--- config.mk ---
export PLATFORM = asap7
export DESIGN_NAME = dmem_arbiter
export DESIGN_NICKNAME = d
export VERILOG_FILES = /design/src/rtl/dmem_arbiter.sv
export SDC_FILE = /design/constraint.sdc
export NUM_CORES = 1
export LEC_CHECK = 0
export BUFFER_PORTS_ARGS = -buffer_cell BUFx4_ASAP7_75t_R
export CORE_MARGIN = 1.2
export CORE_UTILIZATION = 52
export CORNER = TC
export CTS_CLUSTER_SIZE = 25
export DETAILED_ROUTE_END_ITERATION = 8
export GPL_TIMING_DRIVEN = 0
export PLACE_DENSITY_LB_ADDON = 0.25
export SLEW_MARGIN = 20
export SYNTH_ARGS = -nofsm -noshare
export SYNTH_HDL_FRONTEND = slang
export SYNTH_SLANG_ARGS = --single-unit
--- constraint.sdc ---
# times in ps, capacitances in fF
create_clock -name clk -period 500 [get_ports clk]
set_input_delay 50 -clock clk [delete_from_list [all_inputs] [get_ports clk]]
set_output_delay 50 -clock clk [all_outputs]
set_load 1 [all_outputs]
--- src/rtl/dmem_arbiter.sv ---
// Data-memory arbiter sharing one single-port memory between the core and
// the BNN accelerator. The core normally has priority; a BNN request that
// has been denied for MAX_WAIT cycles takes precedence at the next
// arbitration. One access is in flight at a time. The memory signals
// completion with m_ready, and its latency is variable.
module dmem_arbiter #(
  parameter int unsigned MAX_WAIT = 4,
  parameter int unsigned DATA_W   = 32
) (
  input  logic              clk,
  input  logic              reset,
  input  logic              c_req,
  input  logic              c_we,
  input  logic [31:0]       c_addr,
  input  logic [DATA_W-1:0] c_wdata,
  output logic              c_gnt,
  output logic              c_done,
  output logic [DATA_W-1:0] c_rdata,
  output logic              stall,
  input  logic              b_req,
  input  logic              b_we,
  input  logic [31:0]       b_addr,
  input  logic [DATA_W-1:0] b_wdata,
  output logic              b_gnt,
  output logic              b_done,
  output logic [DATA_W-1:0] b_rdata,
  output logic              m_en,
  output logic              m_we,
  output logic [31:0]       m_addr,
  output logic [DATA_W-1:0] m_wdata,
  input  logic [DATA_W-1:0] m_rdata,
  input  logic              m_ready
);

  localparam logic [3:0] WAIT_LIM = 4'(MAX_WAIT);

  typedef enum logic [1:0] {
    IDLE   = 2'd0,
    BUSY_C = 2'd1,
    BUSY_B = 2'd2
  } state_t;

  state_t     state;
  state_t     state_nxt;
  logic [3:0] wait_cnt;
  logic       b_starved;
  logic       win_c;
  logic       win_b;
  logic       finish;

  // The BNN overrides the core only once it has waited the full budget.
  assign b_starved = b_req && (wait_cnt == WAIT_LIM);

  // The memory is busy for as long as an access is owned by either side.
  assign m_en  = (state != IDLE);
  assign stall = c_req & ~c_done;

  // Arbitration in IDLE, completion tracking in BUSY; m_ready is only honoured while busy.
  always_comb begin
    state_nxt = state;
    win_c     = 1'b0;
    win_b     = 1'b0;
    finish    = 1'b0;
    case (state)
      IDLE: begin
        if (c_req && !b_starved) begin
          state_nxt = BUSY_C;
          win_c     = 1'b1;
        end else if (b_req) begin
          state_nxt = BUSY_B;
          win_b     = 1'b1;
        end
      end
      BUSY_C, BUSY_B: begin
        if (m_ready) begin
          state_nxt = IDLE;
          finish    = 1'b1;
        end
      end
      default: state_nxt = IDLE;
    endcase
  end

  // State register and BNN starvation counter (saturating, cleared when BNN is granted).
  always_ff @(posedge clk) begin
    if (!reset) begin
      state    <= IDLE;
      wait_cnt <= 4'd0;
    end else begin
      state <= state_nxt;
      if (win_b) begin
        wait_cnt <= 4'd0;
      end else if (b_req && (state_nxt != BUSY_B) && (wait_cnt < WAIT_LIM)) begin
        wait_cnt <= wait_cnt + 4'd1;
      end
    end
  end

  // Grant/done pulses, payload latching at grant, and per-requester load data capture.
  always_ff @(posedge clk) begin
    if (!reset) begin
      c_gnt   <= 1'b0;
      b_gnt   <= 1'b0;
      c_done  <= 1'b0;
      b_done  <= 1'b0;
      m_we    <= 1'b0;
      m_addr  <= 32'd0;
      m_wdata <= '0;
      c_rdata <= '0;
      b_rdata <= '0;
    end else begin
      c_gnt  <= win_c;
      b_gnt  <= win_b;
      c_done <= finish && (state == BUSY_C);
      b_done <= finish && (state == BUSY_B);
      if (win_c) begin
        m_we    <= c_we;
        m_addr  <= c_addr;
        m_wdata <= c_wdata;
      end else if (win_b) begin
        m_we    <= b_we;
        m_addr  <= b_addr;
        m_wdata <= b_wdata;
      end else if (finish) begin
        m_we    <= 1'b0;
      end
      if (finish && !m_we) begin
        if (state == BUSY_C) begin
          c_rdata <= m_rdata;
        end else begin
          b_rdata <= m_rdata;
        end
      end
    end
  end

endmodule

# After elaboration in Yosys (flattened, before gate mapping)
# Index checks and enable logic that the tools add are counted.
# W data, S select, Z words.
[op_classes]
n_addsub = 1
order_cmp = 1
n_eq_ne = 4
mux = 18
bitwise_logic = 4
n_reduce_logical = 17
[ops]
columns = ["operator", "n"]
rows = [
  ["$mux W32", 4],
  ["$mux W1", 10],
  ["$logic_and A1 B1 Y1", 7],
  ["$mux W2", 3],
  ["$add A4 B1 Y4 const B", 1],
  ["$eq A4 B3 Y1 const B", 1],
  ["$lt A4 B3 Y1 const B", 1],
  ["$pmux W2 S2", 1],
  ["$reduce_and A2 Y1", 2],
  ["$reduce_bool A2 Y1", 2],
  ["$reduce_or A2 Y1", 2],
  ["$not A1 Y1", 3],
  ["$reduce_bool A3 Y1", 1],
  ["$eq A2 B1 Y1 const B", 1],
  ["$eq A2 B2 Y1 const B", 1],
  ["$logic_not A1 Y1", 2],
  ["$logic_not A2 Y1", 1],
  ["$ne A2 B2 Y1 const B", 1],
  ["$and A1 B1 Y1", 1],
]
[totals]
ff_bits = 139
inputBits = 167
output_inout_bits = 135
elab_cells = 56

# Depth between registers and ports, before layout
[logic_depth]
ltp_word = 9
ltp_mapped = 7
depth_no_buf = 5

# Worst setup path after synthesis
# Ideal clock, no wire load.
[synth_timing]
path_type = "register to register"
startpoint = "register wait_cnt[1]"
endpoint = "register m_addr[0]"
setup_ps = 20.1
arrival_ps = 225.7
t_required_ps = 479.9
slack_ps = 254.2
path_stages_with_launch = 6
n_path_buf = 1
synth_period_minus_slack_ps = 245.8
path_cell_list = "DFFHQNx1 -> AND4x2 -> AO21x1 -> AND4x2 -> BUFx3 -> AO222x2"
[synth_via]
elab_chain_len = 7
elab_cells_between_ends = 10
cone_classes = "eq/ne (1); mux (5); reduce/logical (4)"
[synth_lines]
columns = ["element", "line_no", "source"]
rows = [
  ["start: declaration", "45", "logic [3:0] wait_cnt;"],
  ["start signal: assignment", "94", "wait_cnt <= wait_cnt + 4'd1;"],
  ["$eq A4 B3 Y1 *", "52", "assign b_starved = b_req && (wait_cnt == WAIT_LIM);"],
  ["$logic_and A1 B1 Y1 *", "52", ""],
  ["$logic_not A1 Y1 *", "66", "if (c_req && !b_starved) begin"],
  ["$logic_and A1 B1 Y1 *", "66", ""],
  ["$mux W1", "66", ""],
  ["$mux W1", "64", "case (state)"],
  ["$mux W32 or $reduce_bool A2 Y1 (tied branches)", "--", ""],
  ["end signal: assignment", "118", "m_addr <= c_addr;"],
  ["end signal: assignment", "122", "m_addr <= b_addr;"],
  ["end: declaration", "29", "output logic [31:0] m_addr,"],
]
# Mark *: on every way between the ends. The rest lies on a longest branch, timed or not.
# A chain may end at the register's enable or synchronous reset.

# Final worst setup path
[layout_timing]
startpoint = "register wait_cnt[1]"
endpoint = "register m_wdata[14]"
[layout_via]
elab_chain_len = 7
elab_cells_between_ends = 10
cone_classes = "eq/ne (1); mux (5); reduce/logical (4)"
[layout_lines]
columns = ["element", "line_no", "source"]
rows = [
  ["$eq A4 B3 Y1 *", "52", ""],
  ["$logic_and A1 B1 Y1 *", "52", ""],
  ["$logic_not A1 Y1 *", "66", ""],
  ["$logic_and A1 B1 Y1 *", "66", ""],
  ["$mux W1", "66", ""],
  ["$mux W1", "64", ""],
  ["$mux W32 or $reduce_bool A2 Y1 (tied branches)", "--", ""],
  ["end signal: assignment", "119", "m_wdata <= c_wdata;"],
  ["end signal: assignment", "123", "m_wdata <= b_wdata;"],
  ["end: declaration", "30", "output logic [DATA_W-1:0] m_wdata,"],
]
# Marked as above.

==> results.md <==
* Status: finished clean
* N_diodes at 0
* Count of cell types in the netlist at 26
* DRC Markers at 0
* Worst-Skew Late Latency at between 80 and 90 ps
* Final hold violation count at 0
* Post-CTS sizing at 0
* Static Leakage at 0.136 uW
* Gr usage total at about an eighth
* CTS buffer count at 17
* PnR worst setup slack at 215 ps
* Cell mode on critical path: AND4x2
* Mapped cell area at 83.5 um2
* Dpl ws at approximately 220 ps
* ANT nets after route at 0
* Area grow syn2layout at 52.8%
* Rel. slew slack at between 80 and 90%
* DP HPWL at ~1.9 mm
* CP Data Arrival Time at 354 ps
* DR iter-0 viols at 138
* Unrepaired setup endpoints after global routing: false
* Detailed-route via count at slightly below 8,000
* Final slew viol count at 0
* Seq/Total Area, Yosys at 48.5%
* WS Path Type: flop to flop
* Post-CTS Setup Bufs at 0
* Yosys warning count at 1
* DRT Pass-1 Iters at 4
* Starting density of the core at a little over half
* Post-Syn Nets at 794
* Worst-path clk slew at 15 ps
* Setup TNS at 0 ps
* Core Area at about 160 um2
* Avg WL per Cell at roughly 2.3 um
* Post-Syn Instances at approximately 630
* Clock net sink count at roughly 140
* Largest net degree at the start of global routing at 17
* IO Port Bufs at 300
* Worst-Margin Slew at roughly 60 ps
* H-tree levels at 4
* Max incr delay on CP at approximately 64 ps
* Clock tree root driver cell: BUFx4
* Share of layout cells above drive strength 1 at between 60% and 70%
* # setup viols final at 0
* Die H at around 15 um
* Worst EP required at between 500 and 600 ps
* Die footprint at about 230 um2
* Final WL at ~2.5 mm
* Slowest CP cell: DFFHQNx1
* Worst setup SP type: flop
* Routability congestion estimate at between 0.5 and 0.6
* Skew final at 4.66 ps
* PD cells at 7390 nW/um2
* First-pass GRT wire length at roughly 3.7 mm
* Gr ovfl total at 0
* Peak VDD IR at approximately 3.0 mV
* Crit path capture type: flop
* Final min period at 285 ps
* Num rows at 46
* Max Buffers Root-to-Sink at 2
* Crit path cell chain: AND4x2 -> AO21x1 -> AND4x2 -> BUFx3 -> AO222x2 -> BUFx2
* Critical Path Fanout Max at 10
* Vias per cell at just under 7
* Vias in the first global route at approximately 7,300
* CTS tree: built
* Die W at 15.1 um
* Fmax at ~3.5 GHz
* Maximum Capacitance Violations at 0
* Synthesized flop and latch total at roughly 140
* Syn Area/Cell at about 0.13 um2
* HP Class: input port to flop
* Nets@finish at between 1,000 and 1,500
* I/O pin count at just over 300
* Tcrit/Tclk final at a little under three fifths
==> cells in the mapped netlist (all sizes together) <==
| master | number | area [um2] |
|---|---|---|
| AND3 | 9 | 0.802 |
| AO21 | 68 | 5.95 |
| NOR2 | 2 | 0.233 |
| AO222 | 33 | 5.77 |
| OR4 | 1 | 0.102 |
| OR3 | 2 | 0.175 |
| XOR2 | 2 | 0.321 |
| INV | 142 | 6.23 |
| BUF | 52 | 4.33 |
| OAI21 | 1 | 0.117 |
| OA211 | 66 | 7.70 |
| DFFHQN | 139 | 40.5 |
| NAND2 | 5 | 0.437 |
| AOI21 | 2 | 0.233 |
| OA21 | 95 | 9.70 |
| OAI22 | 1 | 0.146 |
| AND4 | 3 | 0.335 |
| AND2 | 4 | 0.408 |
==> power breakdown <==
group	internal, uW	switching (uW)	total [uW]	leakage (uW)
clock network	229	126	355	0.00839
registers	367	7.58	374	0.0311
logic	133	81.4	214	0.0965
total	729	215	944	0.136
==> through the flow <==
step | hold slack, ps | total power, uW | std cells | instance area, um2 | utilization [%]
6_report | 5.14 | 944 | 1119 | 128 | 81.7
4_1_cts | 0.937 | 938 | 1080 | 125 | 79.9
3_5_place_dp | 68.8 | 585 | 1019 | 117 | 74.8
3_3_place_gp | 66.0 | 582 | 1019 | 117 | 74.8
5_1_grt | -0.391 | 964 | 1119 | 128 | 81.7
2_1_floorplan | 60.8 | 493 | 627 | 83.5 | -
==> placed cells by master, fill, tap and decap left out, drive strengths merged <==
master	count
AOI21	2
NOR2	2
AND2	4
DFFHQN	139
AND4	3
NAND2	5
OA211	66
OR4	1
AO222	33
BUF	450
OAI21	1
OA21	95
XOR2	2
INV	144
AO21	68
OAI22	1
OR3	2
AND3	9
==> layout make-up <==
class / instances / area [um2]
Buffer: 52 / 4.33
Clock buffer: 28 / 5.57
Clock inverter: 2 / 0.146
Fill cell: 669 / 28.6
Inverter: 142 / 6.23
Multi-Input combinational cell: 294 / 32.4
Sequential cell: 139 / 40.5
Tap cell: 92 / 2.68
Timing Repair Buffer: 370 / 35.7
==> flip-flops by register name, summed over array words and instances (netlist names) <==
register and count:
b_done 1, b_gnt 1, b_rdata 32, c_done 1
c_gnt 1, c_rdata 32, m_addr 32, m_wdata 32
m_we 1, state 2, wait_cnt 4
==> worst max-delay path: cells and delay by family, from the launching register on <==
kind / cells / cell delay [ps]
AO/OA/AOI/OAI: 2 / 55
flip-flops: 1 / 64
AND/OR/NAND/NOR: 2 / 96
buffers and inverters: 2 / 53
==> worst paths after layout <==
check | end | startpoint | depth (start not counted) | slack (ps)
setup reg to reg | m_wdata[14] | wait_cnt[1] | 6 | 215
hold reg to reg | wait_cnt[3] | wait_cnt[3] | 2 | 70
setup / recovery | m_wdata[14] | wait_cnt[1] | 6 | 215
hold / removal | m_wdata[12] | b_wdata[12] | 2 | 5
==> metal layers <==
layer	up-vias	wire, um	global-route usage (%)
M1	2925	-	-
M2	3959	812	25.0
M3	649	1160	24.1
M4	202	335	7.09
M5	2	206	7.17
M6	0	1	0
M7	-	0	0
==> kinds of logic after synthesis <==
family,Yosys count,synth area share (%)
AO/OA/AOI/OAI,266,35.5
XOR/XNOR,2,0.384
buffers and inverters,194,12.6
flip-flops,139,48.5
AND/OR/NAND/NOR,26,2.99
==> timing repair <==
item / in CTS / in global routing
endpoints found under the setup margin: 0 / 0
hold buffers: 31 / 39
endpoints found under the hold margin: 31 / 24
(Power assumes the default switching activity.)
